File: config.mk
export PLATFORM = ihp-sg13g2
export DESIGN_NAME = event_encode42
export DESIGN_NICKNAME = d
export VERILOG_FILES = /design/src/rtl/event_encode42_pkg.sv /design/src/rtl/event_encode42_prio_pick4.sv /design/src/rtl/event_encode42.sv
export SDC_FILE = /design/constraint.sdc
export NUM_CORES = 1
export LEC_CHECK = 0
export ABC_AREA = 1
export BUFFER_PORTS_ARGS = -buffer_cell sg13g2_buf_2
export CORE_AREA = 18 18 81 84
export DETAILED_ROUTE_END_ITERATION = 10
export DIE_AREA = 0 0 99 102
export PLACE_DENSITY = 0.38
export RECOVER_POWER = 25
export SETUP_SLACK_MARGIN = 0.02
export SYNTH_ARGS = -nofsm -noshare
export SYNTH_HDL_FRONTEND = slang
export SYNTH_SLANG_ARGS = --single-unit
File: constraint.sdc
create_clock -name clk -period 0.9 [get_ports clk]
set_input_delay 0.18 -clock clk [delete_from_list [all_inputs] [get_ports clk]]
set_output_delay 0.18 -clock clk [all_outputs]
set_load 0.02 [all_outputs]
File: src/rtl/event_encode42_pkg.sv
// ---------------------------------------------------------------------------
// event_encode42_pkg
// Shared definitions for the registered 4-to-2 event encoder.
//   NREQ    : number of event request lines
//   CODE_W  : width of the encoded index
//   state_t : output FSM state (IDLE / PRESENT)
//   one_hot : turns an index back into a one-hot mask of NREQ bits
// ---------------------------------------------------------------------------
package event_encode42_pkg;

    localparam int NREQ   = 4;
    localparam int CODE_W = 2;

    typedef enum logic {
        IDLE    = 1'b0,
        PRESENT = 1'b1
    } state_t;

    function automatic logic [NREQ-1:0] one_hot(input logic [CODE_W-1:0] idx);
        logic [NREQ-1:0] mask;
        mask      = '0;
        mask[idx] = 1'b1;
        return mask;
    endfunction

endpackage

File: src/rtl/event_encode42_prio_pick4.sv
// ---------------------------------------------------------------------------
// prio_pick4
// Combinational 4-way priority picker.
//   vec     in  4  candidate bits
//   base    in  2  last served index (used only when rotate=1)
//   rotate  in  1  0 = lowest set bit wins, 1 = search starts at base+1
//   idx     out 2  index of the winning bit (00 when nothing is set)
//   any_set out 1  at least one bit of vec is set
// ---------------------------------------------------------------------------
module prio_pick4
    import event_encode42_pkg::*;
(
    input  logic [NREQ-1:0]   vec,
    input  logic [CODE_W-1:0] base,
    input  logic              rotate,
    output logic [CODE_W-1:0] idx,
    output logic              any_set
);

    logic [CODE_W-1:0] cand;

    // Scan order is 0,1,2,3 in fixed mode, or base+1 .. base+4 (mod 4) in
    // rotating mode, so the last served index is considered last.
    always_comb begin
        idx     = '0;
        any_set = 1'b0;
        cand    = '0;
        for (int i = 0; i < NREQ; i++) begin
            cand = rotate ? CODE_W'(base + CODE_W'(i + 1)) : CODE_W'(i);
            if (!any_set && vec[cand]) begin
                idx     = cand;
                any_set = 1'b1;
            end
        end
    end

endmodule

File: src/rtl/event_encode42.sv
// ---------------------------------------------------------------------------
// event_encode42
// Registered 4-to-2 event encoder. Single-cycle pulses on req are collected
// in a pending register and handed out one index per valid/ready transfer.
//   RR       param    0 = fixed priority (bit 0 highest), 1 = round-robin
//   clk      in  1    rising-edge clock
//   rst      in  1    asynchronous active-high reset
//   req      in  4    event pulses, OR-ed into pending every cycle
//   code     out 2    index of the presented event (00 while valid=0)
//   valid    out 1    code is presented
//   ready    in  1    consumer takes code when valid & ready
//   pending  out 4    current pending register
//   err      out 1    sticky: event hit an already pending, unserved bit
//   err_clr  in  1    clears err (a simultaneous new error wins)
// ---------------------------------------------------------------------------
module event_encode42
    import event_encode42_pkg::*;
#(
    parameter bit RR = 1'b0
)
(
    input  logic              clk,
    input  logic              rst,
    input  logic [NREQ-1:0]   req,
    output logic [CODE_W-1:0] code,
    output logic              valid,
    input  logic              ready,
    output logic [NREQ-1:0]   pending,
    output logic              err,
    input  logic              err_clr
);

    state_t            state_q, state_d;
    logic [CODE_W-1:0] code_q, code_d;
    logic [CODE_W-1:0] last_q, last_d;
    logic [NREQ-1:0]   pend_q;
    logic              err_q;

    logic              handshake;
    logic [NREQ-1:0]   served;
    logic [NREQ-1:0]   remaining;
    logic [CODE_W-1:0] pick_base;
    logic [CODE_W-1:0] pick_idx;
    logic              pick_any;
    logic              err_set;

    assign handshake = (state_q == PRESENT) && ready;
    assign served    = handshake ? one_hot(code_q) : '0;
    assign remaining = pend_q & ~served;

    // While presenting, the next pick must already see the updated round-robin
    // pointer, which equals the code being handed over this cycle. From IDLE
    // nothing is served, so remaining equals the pending register.
    assign pick_base = (state_q == PRESENT) ? code_q : last_q;

    prio_pick4 u_pick (
        .vec     (remaining),
        .base    (pick_base),
        .rotate  (RR),
        .idx     (pick_idx),
        .any_set (pick_any)
    );

    // A request on the bit being served is a fresh event, so served bits are
    // excluded from the collision check.
    assign err_set = |(req & pend_q & ~served);

    // Pending register: served bit drops, new pulses are OR-ed in.
    always_ff @(posedge clk or posedge rst) begin
        if (rst) begin
            pend_q <= '0;
        end else begin
            pend_q <= remaining | req;
        end
    end

    // Sticky error flag; setting has priority over clearing.
    always_ff @(posedge clk or posedge rst) begin
        if (rst) begin
            err_q <= 1'b0;
        end else if (err_set) begin
            err_q <= 1'b1;
        end else if (err_clr) begin
            err_q <= 1'b0;
        end
    end

    // FSM state, presented code and round-robin pointer. last resets to 11 so
    // the first round-robin search starts at index 0.
    always_ff @(posedge clk or posedge rst) begin
        if (rst) begin
            state_q <= IDLE;
            code_q  <= '0;
            last_q  <= '1;
        end else begin
            state_q <= state_d;
            code_q  <= code_d;
            last_q  <= last_d;
        end
    end

    // Next-state logic. A presented code is never preempted; a new pick only
    // happens on leaving IDLE or on a completed handshake, which gives
    // back-to-back transfers without a bubble while ready stays high.
    always_comb begin
        state_d = state_q;
        code_d  = code_q;
        last_d  = last_q;
        case (state_q)
            IDLE: begin
                if (pick_any) begin
                    state_d = PRESENT;
                    code_d  = pick_idx;
                end
            end
            PRESENT: begin
                if (ready) begin
                    last_d = code_q;
                    if (pick_any) begin
                        code_d = pick_idx;
                    end else begin
                        state_d = IDLE;
                        code_d  = '0;
                    end
                end
            end
            default: begin
                state_d = IDLE;
                code_d  = '0;
            end
        endcase
    end

    assign valid   = (state_q == PRESENT);
    assign code    = valid ? code_q : '0;
    assign pending = pend_q;
    assign err     = err_q;

endmodule

Word level (Yosys, flattened, before mapping)
Cells that the tools add are included.
{ "totals": {"mem_bits_rw": 0, "elab_cells": 45, "out_inout_bits": 8, "ff_bits": 8, "latchBits": 0, "mem_count": 0, "in_bits": 8, "romBits": 0} }
{ "op_classes": {"n_div": 0, "n_bitwise": 6, "order_cmp": 2, "n_mux": 20, "reduce_logical": 11, "mul": 0, "shifts": 0, "add_sub_neg": 0, "n_eq_ne": 2} }
{ "ops": {"columns": ["cell", "count"], "rows": [
  ["$and 4x4->4", 3],
  ["$mux 2", 6],
  ["$mux 1", 10],
  ["$logic_and 1x1->1", 5],
  ["$mux 4", 1],
  ["$ne 2x2->1 const B", 2],
  ["$not 4->4", 1],
  ["$or 4x4->4", 1],
  ["$pmux 2 s2", 1],
  ["$reduce_or 4->1", 1],
  ["$logic_not 1->1", 3],
  ["$lt 2x3->1 const B", 1],
  ["$demux 1 s2", 1],
  ["$ge 2x1->1 const B", 1],
  ["$pmux 1 s2", 1],
  ["$reduce_and 2->1", 1],
  ["$reduce_bool 2->1", 1],
  ["$not 1->1", 1]
]} }

Logic depth before layout (Yosys ltp)
Gate-level depths: netlist of the first run.
{ "logic_depth": {"word_depth": 20, "ltp_mapped": 9} }

Cells and area by module
Synthesis of the first run repeated with hierarchy kept, for this count alone.
{ "hier_totals": {"hier_cells": 116, "area_unflattened_um2": 1382.5} }
{ "modules_own_cells": {"columns": ["module", "instances", "cells_per_inst", "area_each_um2"], "rows": [
  ["event_encode42", 1, 64, 943.5],
  ["prio_pick4", 1, 52, 439.0]
]} }

Least setup slack after synthesis of the first run
OpenSTA, ideal clock, no wires.
{ "synth_path": {"path_kind": "reg2reg", "start": "register state_q (netlist: valid)", "end": "register code_q[0]", "slack_ps": -9, "arrival_time_ps": 792, "required_time_ps": 783, "path_stages_with_launch": 9, "period_less_slack_ps": 909, "path_cell_list": "dfrbpq_1 nand2_2 inv_2 a21oi_1 nor2_2 nand3_1 nand2_1 nand2_1 nand2_1"} }
{ "synth_between": {"elab_chain_len": 17, "word_cells_on_any_way": 25} }
{ "synth_rtl": {"columns": ["item", "line_no", "text"], "rows": [
  ["start: declaration", "event_encode42.sv:33", "state_t state_q, state_d;"],
  ["start signal: assignment", "event_encode42.sv:96", "state_q <= state_d;"],
  ["$logic_and 1x1->1", "event_encode42.sv:47", "assign handshake = (state_q == PRESENT) && ready;"],
  ["$mux 4", "event_encode42.sv:48", "assign served = handshake ? one_hot(code_q) : '0;"],
  ["$not 4->4", "event_encode42.sv:49", "assign remaining = pend_q & ~served;"],
  ["$and 4x4->4", "event_encode42.sv:49", null],
  ["$mux 1", "event_encode42_prio_pick4.sv:30", "if (!any_set && vec[cand]) begin"],
  ["$logic_not 1->1", "event_encode42_prio_pick4.sv:30", null],
  ["$logic_and 1x1->1", "event_encode42_prio_pick4.sv:30", null],
  ["$mux 1", "event_encode42_prio_pick4.sv:30", null],
  ["$logic_not 1->1", "event_encode42_prio_pick4.sv:30", null],
  ["$logic_and 1x1->1", "event_encode42_prio_pick4.sv:30", null],
  ["$mux 1", "event_encode42_prio_pick4.sv:30", null],
  ["$logic_not 1->1", "event_encode42_prio_pick4.sv:30", null],
  ["$logic_and 1x1->1", "event_encode42_prio_pick4.sv:30", null],
  ["$mux 2 / $mux 1 (equally long branches)", "event_encode42_prio_pick4.sv:30", null],
  ["$mux 2", "event_encode42.sv:119", "if (pick_any) begin"],
  ["$mux 2", "event_encode42.sv:117", "if (ready) begin"],
  ["$pmux 2 s2", "event_encode42.sv:109", "case (state_q)"],
  ["end signal: assignment", "event_encode42.sv:97", "code_q <= code_d;"],
  ["end: declaration", "event_encode42.sv:34", "logic [CODE_W-1:0] code_q, code_d;"]
]} }
Several ways; a longest one is shown, not always the timed one. The select of a mux whose other input is x is not followed.
A chain may end at the register's enable or synchronous reset.

Final worst setup path of the first run
Same ends and word-level chain as after synthesis.

==> metrics.json, run 1 <==
{
  "place": {
    "routabilityCongestion": 0.485,
    "place_hpwl_mm": 1.35,
    "post_dp_cell_area_um2": 982,
    "place.port_buffers": 15,
    "placedCellCount": 75
  },
  "drt": {
    "routed_wl_mm": 1.65,
    "routed-via-count": 398,
    "metal3RoutedLength_um": 768,
    "ant_nets": 0,
    "detail_route.first_pass.iterations": 2,
    "number_of_design_rule_violations_left_after_detail_routing": 0,
    "detailedRoute.firstIterationViolations": 28,
    "drt-metal2-wl_um": 872,
    "post_drt_wl_per_cell_um": 19.4,
    "metal4RoutedLength_um": 6,
    "drt-vias-per-instance": 4.68
  },
  "critical_path": {
    "crit_family": "simple AND/OR/NAND/NOR gates",
    "cpPeakStageDelay_ns": 0.22,
    "crit_path_top_delay_cell": "sg13g2_dfrbpq_2",
    "worstPathBufferInverterCount": 0,
    "cpMostUsedCell": "sg13g2_nand2_1",
    "cp.arrival_ns": 0.91,
    "timing_worst_setup_path_type": "flop to flop",
    "cp_data_required_time_ns": 0.94,
    "crit_fanout": 5,
    "regToRegStartpoint": "valid",
    "critical_path.reg2reg.endpoint": "code_q[0]",
    "setup.reg_to_reg.worst_slack_ns": 0.03,
    "ordered_cell_list_for_the_critical_path": "nand2_2 > nor3_2 > nor2b_2 > nor2_2 > nand3_1 > nand2_1 > nand2_1 > nand2_1",
    "setup.worst_path.start_class": "flop",
    "worst_setup_path_end_kind": "flop",
    "reg2regPathDepth": 8
  },
  "pwr": {
    "power.internal_w": 0.000746,
    "power.share.combinational_pct": 30.6,
    "clock_power_share_pct": 15.4,
    "switching_power_total_w": 0.000278,
    "switching_share_pct": 27.2,
    "power_frac_seq_pct": 54.0,
    "power.ir.vdd_worst_mv": 5.69,
    "p_leak_nw": 185,
    "power_density_nw_per_um2": 943
  },
  "synth": {
    "yosys.cell_count.top_type": "sg13g2_nand2_1",
    "mapped_cell_area_um2": 793,
    "post_synth_most_frequent_cells": "sg13g2_nand2_1 (11), sg13g2_dfrbpq_1 (8), sg13g2_inv_1 (7)",
    "synthTopCellsByArea": "sg13g2_dfrbpq_1 (49%), sg13g2_nand2_1 (10%), sg13g2_nor2_2 (6.9%)",
    "synthesis.instances": 53,
    "yosys_register_bits": 8,
    "count_of_distinct_cell_types_in_the_synthesized_netlist": 16,
    "synth.yosys.warnings": 1,
    "synthesis.area_per_instance_um2": 15.0,
    "post-synth-top-area-cell": "sg13g2_dfrbpq_1",
    "dominantRegCellSynth": "sg13g2_dfrbpq_1",
    "yosys.area.top_type_share_pct": 49.4,
    "synth.yosys.seq_area_share_pct": 49.4,
    "synthesis.nets": 61
  },
  "sta": {
    "finalSetupViolCount": 0,
    "maxSlewHeadroom_pct": 91.0,
    "final_min_period_over_clock_period_pct": 96.3,
    "drv_fanout": 0,
    "grt_setup_unrepaired": "yes",
    "finalSetupTns_ns": 0,
    "slew_worst_pin_ns": 0.225,
    "finalWorstPathRequiredPeriod_ns": 0.867,
    "drv_slew": 0,
    "hold_fails_final_rpt": 0,
    "max_freq_mhz": 1150,
    "timing.clock.skew_ns": 0.00310
  },
  "floorplanning": {
    "tap-cell-count": 0,
    "placeableCoreArea_um2": 4010,
    "pin_count": 16,
    "placement_rows": 17,
    "die_y_um": 102,
    "fp.dieW_um": 99,
    "floorplan.initialDensity_pct": 19.8,
    "total_die_area_um2": 10100
  },
  "flow_run": {
    "drv.max_cap_violation_count": 0
  },
  "grt": {
    "grt_pass1_vias": 437,
    "wire_length_of_the_first_global_routing_pass_mm": 2.65,
    "grt_start_max_net_pins": 9,
    "global_route.usage.total_pct": 2.58,
    "grt_antenna_before_repair": 0,
    "overflow": 0
  },
  "final_layout": {
    "finish.utilization_pct": 27.1,
    "layout_cell_share_with_drive_strength_beyond_1_pct": 44.7,
    "post_layout_nonfiller_instances": 85,
    "area_grow_syn2layout_pct": 37.1,
    "fin_area_um2": 1090,
    "fillerInstances": 296,
    "final_nets": 94,
    "antennaDiodeCount": 0
  },
  "min_path": {
    "min_delay_path_depth": 2,
    "holdCritStartpoint": "req[1]",
    "min_path_type": "primary input to flop",
    "hold-path-endpoint": "pending[1]"
  },
  "clocking": {
    "clock-sinks": 8,
    "cts-buffers-inserted": 3,
    "clk_path_buf_depth": 2,
    "clock_tree.root_cell": "sg13g2_buf_2",
    "clock_latency_ns": 0.15,
    "cts-htree-levels": 1,
    "path_clk_slew_ns": 0.05,
    "clock_tree_from_tritoncts": "done",
    "ctsHoldBuffers": 0
  },
  "outcome": {
    "status": "finished, final reports clean"
  }
}
flip-flops by register name (all words and copies together), names as in the netlist:
register / count
pending: 4
code_q: 2
err: 1
valid: 1
power by group through the flow:
stage | registers, W | logic [W] | clock network [W]
2_1_floorplan | 0.000563 | 0.000155 | 0
3_3_place_gp | 0.000557 | 0.000275 | 0
3_5_place_dp | 0.000557 | 0.000274 | 0
4_1_cts | 0.000554 | 0.000284 | 0.000165
5_1_grt | 0.000555 | 0.000354 | 0.000177
6_report | 0.000553 | 0.000313 | 0.000158
layout by cell type, fill, tap and decap left out:
| cell type | count |
|---|---|
| sg13g2_nand3_1 | 4 |
| sg13g2_nor2_2 | 5 |
| sg13g2_buf_8 | 1 |
| sg13g2_a21oi_2 | 2 |
| sg13g2_buf_2 | 18 |
| sg13g2_nor2b_2 | 2 |
| sg13g2_dfrbpq_2 | 3 |
| sg13g2_nor3_2 | 1 |
| sg13g2_a22oi_1 | 2 |
| sg13g2_nand2b_1 | 2 |
| sg13g2_inv_4 | 1 |
| sg13g2_dfrbpq_1 | 5 |
| sg13g2_nand2_1 | 11 |
| sg13g2_a21oi_1 | 1 |
| sg13g2_or2_1 | 2 |
| sg13g2_inv_2 | 3 |
| sg13g2_buf_1 | 13 |
| sg13g2_nand2_2 | 2 |
| sg13g2_inv_1 | 6 |
| sg13g2_nand3b_1 | 1 |
how the worst max path moves through the flow:
stage	startpoint	endpoint	cells after the start
floorplan	valid	code_q[0]	8
global placement	ready	code_q[0]	9
detailed placement	ready	code_q[0]	9
CTS	valid	code_q[0]	8
global route	valid	code_q[0]	8
finish	valid	code_q[0]	8
area by class of cell:
class	count	area (um2)	area share (%)
flip-flops and latches	8	397	36.6
multi-input cells	35	343	31.6
repair buffers	28	247	22.7
inverters	10	65.3	6.01
clock buffers	4	34.5	3.17
per-layer routing:
layer	vias to the layer above	global-route usage, %	share of wire [%]
Metal1	233	-	-
Metal2	163	6.25	53
Metal3	2	4.24	47
Metal4	0	0	0.36
Metal5	-	0	0
what timing repair did:
| action | CTS | global route |
|---|---|---|
| cloned | 0 | 0 |
| endpoints found under the hold margin | 0 | 0 |
| setup buffers | 1 | 5 |
| pin swaps | 0 | 1 |
| gates resized for setup | 2 | 4 |
| endpoints found under the setup margin | 2 | 3 |
cells by family after synthesis:
logic type	Yosys count	synth area share, %
and+or+nand+nor	30	35.7
DFF	8	49.4
buffers and inverters	10	8.01
AOI/OAI and AO/OA	5	6.86
stage by stage:
step	total power, W	hold WS [ns]	setup WS [ns]
4_1_cts	0.00100	0.180	0.0231
3_3_place_gp	0.000831	0.338	-0.0298
2_1_floorplan	0.000718	0.277	0.0445
3_5_place_dp	0.000831	0.345	-0.0330
5_1_grt	0.00109	0.175	-0.0676
6_report	0.00102	0.185	0.0331
No activity file was read; power rests on OpenSTA's default activity.
==> run 2: changes to the inputs <==
--- a/config.mk
+++ b/config.mk
@@ -7,10 +7,12 @@
 export LEC_CHECK = 0
 export ABC_AREA = 1
 export BUFFER_PORTS_ARGS = -buffer_cell sg13g2_buf_2
+export CELL_PAD_IN_SITES_DETAIL_PLACEMENT = 0
+export CELL_PAD_IN_SITES_GLOBAL_PLACEMENT = 1
 export CORE_AREA = 18 18 81 84
 export DETAILED_ROUTE_END_ITERATION = 10
 export DIE_AREA = 0 0 99 102
-export PLACE_DENSITY = 0.38
+export PLACE_DENSITY = 0.48
 export RECOVER_POWER = 25
 export SETUP_SLACK_MARGIN = 0.02
 export SYNTH_ARGS = -nofsm -noshare
==> run 2 against run 1 <==
Wire length decreased by 2.6%. Sequential power about the same. Fmax fell by 2.8%. Clock power about the same. Sequential cell count is the same. Critical path type unchanged. Non-clock buffer count fell by 3. Die area did not move. Register-to-register slack got worse by 0.03 ns. Final cell count down 3.5%.
==> metrics.json, run 2 (same netlist as run 1, synthesis figures left out) <==
{
  "clocking": {
    "ctsHoldBuffers": {"value": 0, "change": "unchanged"},
    "clk_path_buf_depth": {"value": 2, "change": "unchanged"},
    "clock-sinks": {"value": 8, "change": "unchanged"},
    "clock_latency": {"value": 0.16, "unit": "ns", "change": "about the same"},
    "cts-buffers-inserted": {"value": 3, "change": "unchanged"},
    "path_clk_slew": {"value": 0.05, "unit": "ns", "change": "about the same"},
    "clock_tree_from_tritoncts": "done",
    "clock_tree.root_cell": "sg13g2_buf_2",
    "cts-htree-levels": {"value": 1, "change": "unchanged"}
  },
  "drt": {
    "post_drt_wl_per_cell": {"value": 19.6, "unit": "um", "change": "+0.95%"},
    "number_of_design_rule_violations_left_after_detail_routing": {"value": 0, "change": "unchanged"},
    "detailedRoute.firstIterationViolations": {"value": 14, "change": "-50%"},
    "routed-via-count": {"value": 378, "change": "-5.0%"},
    "routed_wl": {"value": 1.60, "unit": "mm", "change": "-2.6%"},
    "metal3RoutedLength": {"value": 704, "unit": "um", "change": "-8.3%"},
    "detail_route.first_pass.iterations": {"value": 4, "change": "+2"},
    "metal4RoutedLength": {"value": 0, "unit": "um", "change": "-100%"},
    "ant_nets": {"value": 0, "change": "unchanged"},
    "drt-metal2-wl": {"value": 899, "unit": "um", "change": "+3.1%"},
    "drt-vias-per-instance": {"value": 4.61, "change": "-1.6%"}
  },
  "floorplanning": {
    "placeableCoreArea": {"value": 4010, "unit": "um2", "change": "unchanged"},
    "tap-cell-count": {"value": 0, "change": "unchanged"},
    "placement_rows": {"value": 17, "change": "unchanged"},
    "fp.dieW": {"value": 99, "unit": "um", "change": "unchanged"},
    "pin_count": {"value": 16, "change": "unchanged"},
    "total_die_area": {"value": 10100, "unit": "um2", "change": "unchanged"},
    "floorplan.initialDensity": {"value": 19.8, "unit": "%", "change": "unchanged"},
    "die_y": {"value": 102, "unit": "um", "change": "unchanged"}
  },
  "sta": {
    "maxSlewHeadroom": {"value": 90.7, "unit": "%", "change": "-0.33 points"},
    "holdWs": {"value": 0.180, "unit": "ns", "change": "-0.00465 ns"},
    "drv_slew": {"value": 0, "change": "unchanged"},
    "timing.clock.skew": {"value": 0.00459, "unit": "ns", "change": "+0.00149 ns"},
    "drv_fanout": {"value": 0, "change": "unchanged"},
    "hold_fails_final_rpt": {"value": 0, "change": "unchanged"},
    "slew_worst_pin": {"value": 0.233, "unit": "ns", "change": "+0.00819 ns"},
    "finalSetupViolCount": {"value": 0, "change": "unchanged"},
    "max_freq": {"value": 1120, "unit": "MHz", "change": "-2.8%"},
    "final_min_period_over_clock_period": {"value": 99.1, "unit": "%", "change": "+2.8 points"},
    "grt_setup_unrepaired": "yes",
    "finalWorstPathRequiredPeriod": {"value": 0.892, "unit": "ns", "change": "+0.0251 ns"}
  },
  "critical_path": {
    "worst_setup_path_end_kind": "flop",
    "cp.arrival": {"value": 0.94, "unit": "ns", "change": "+0.03 ns"},
    "timing_worst_setup_path_type": "flop to flop",
    "crit_fanout": {"value": 3, "change": "-2"},
    "cp_data_required_time": {"value": 0.94, "unit": "ns", "change": "about the same"},
    "setup.worst_path.start_class": "flop"
  },
  "final_layout": {
    "final_nets": {"value": 91, "change": "-3.2%"},
    "fillerInstances": {"value": 299, "change": "+1.0%"},
    "layout_cell_share_with_drive_strength_beyond_1": {"value": 43.9, "unit": "%", "change": "-0.80 points"},
    "post_layout_nonfiller_instances": {"value": 82, "change": "-3.5%"},
    "leading_cell_type_in_the_layout_fill_and_taps_excluded": "sg13g2_buf_2",
    "area_grow_syn2layout_pct": 33.4,
    "fin_area": {"value": 1060, "unit": "um2", "change": "-2.7%"},
    "antennaDiodeCount": {"value": 0, "change": "unchanged"},
    "most-common-layout-cells": "sg13g2_buf_2 (17), sg13g2_nand2_1 (11), sg13g2_buf_1 (11)",
    "finish.utilization": {"value": 26.4, "unit": "%", "change": "-0.72 points"},
    "largest_register_ffs": {"value": 4, "change": "unchanged"}
  },
  "grt": {
    "wire_length_of_the_first_global_routing_pass": {"value": 2.52, "unit": "mm", "change": "-4.9%"},
    "grt_antenna_before_repair": {"value": 0, "change": "unchanged"},
    "grt_start_max_net_pins": {"value": 9, "change": "unchanged"},
    "global_route.usage.total": {"value": 2.51, "unit": "%", "change": "-0.063 points"},
    "overflow": {"value": 0, "change": "unchanged"},
    "grt_pass1_vias": {"value": 402, "change": "-8.0%"}
  },
  "outcome": {
    "status": "finished, final reports clean"
  },
  "pwr": {
    "power.ir.vdd_worst": {"value": 11.8, "unit": "mV", "change": "+110%"},
    "power_density": {"value": 955, "unit": "nW/um2", "change": "+1.3%"},
    "overall_power_of_the_completed_layout": {"value": 0.00101, "unit": "W", "change": "-1.4%"},
    "p_leak": {"value": 186, "unit": "nW", "change": "+0.58%"}
  },
  "flow_run": {
    "drv.max_cap_violation_count": {"value": 0, "change": "unchanged"}
  },
  "place": {
    "place.port_buffers": {"value": 15, "change": "unchanged"},
    "routabilityCongestion": {"value": 0.454, "change": "-6.3%"},
    "post_dp_cell_area": {"value": 989, "unit": "um2", "change": "+0.74%"},
    "placedCellCount": {"value": 76, "change": "+1.3%"},
    "place_hpwl": {"value": 1.32, "unit": "mm", "change": "-2.3%"}
  },
  "min_path": {
    "min_path_type": "primary input to flop"
  }
}
[run 2: worst paths after layout]
| kind | startpoint | endpoint | slack (ns) | depth (start not counted) |
|---|---|---|---|---|
| max | code_q[0] | code_q[0] | 0.008 | 8 |
| max reg2reg | code_q[0] | code_q[0] | 0.008 | 8 |
| min reg2reg | code_q[1] | code_q[1] | 0.33 | 2 |
| max in group asynchronous | rst | pending[1] | 0.46 | 2 |
| min in group asynchronous | rst | code_q[0] | 0.42 | 2 |
| min | req[2] | pending[2] | 0.18 | 2 |
[run 2: area by class of cell]
type,instances,area (um2),area share [%]
multi-input cells,35,337,31.9
flip-flops and latches,8,397,37.6
repair buffers,25,223,21.1
inverters,10,65.3,6.17
clock buffers,4,34.5,3.26
[run 2: layer usage]
layer / up-vias / global-route usage (%) / share of wire [%]
Metal4: 0 / 0 / 0
Metal3: 0 / 4.01 / 44
Metal1: 228 / - / -
Metal2: 150 / 6.25 / 56
Metal5: - / 0 / 0
[run 2: repair_timing]
item / 4_1_cts / 5_1_grt
resized for setup: 2 / 2
endpoints found under the setup margin: 2 / 4
setup buffers: 2 / 1
gates cloned: 0 / 0
hold endpoints to repair: 0 / 0
[run 2: where the power goes]
part           internal [W]  switching, W
combinational      0.000138      0.000160
sequential         0.000523     0.0000283
clock             0.0000784     0.0000821
[run 2: stage by stage]
stage | setup slack [ns] | TNS, ns
5_1_grt | -0.0872 | -0.178
6_report | 0.00801 | 0
3_5_place_dp | -0.0419 | -0.0724
2_1_floorplan | 0.0445 | 0
4_1_cts | 0.00314 | 0
3_3_place_gp | -0.0463 | -0.0867
[run 2: critical path, cell delays in order (launching register included)]
cell and delay, ns:
sg13g2_dfrbpq_2 0.22, sg13g2_nand2_2 0.08, sg13g2_nor3_2 0.10, sg13g2_nor2b_2 0.06, sg13g2_nor2_2 0.06, sg13g2_nand3_1 0.10
sg13g2_nand2_1 0.06, sg13g2_nand2_1 0.05, sg13g2_nand2_1 0.04
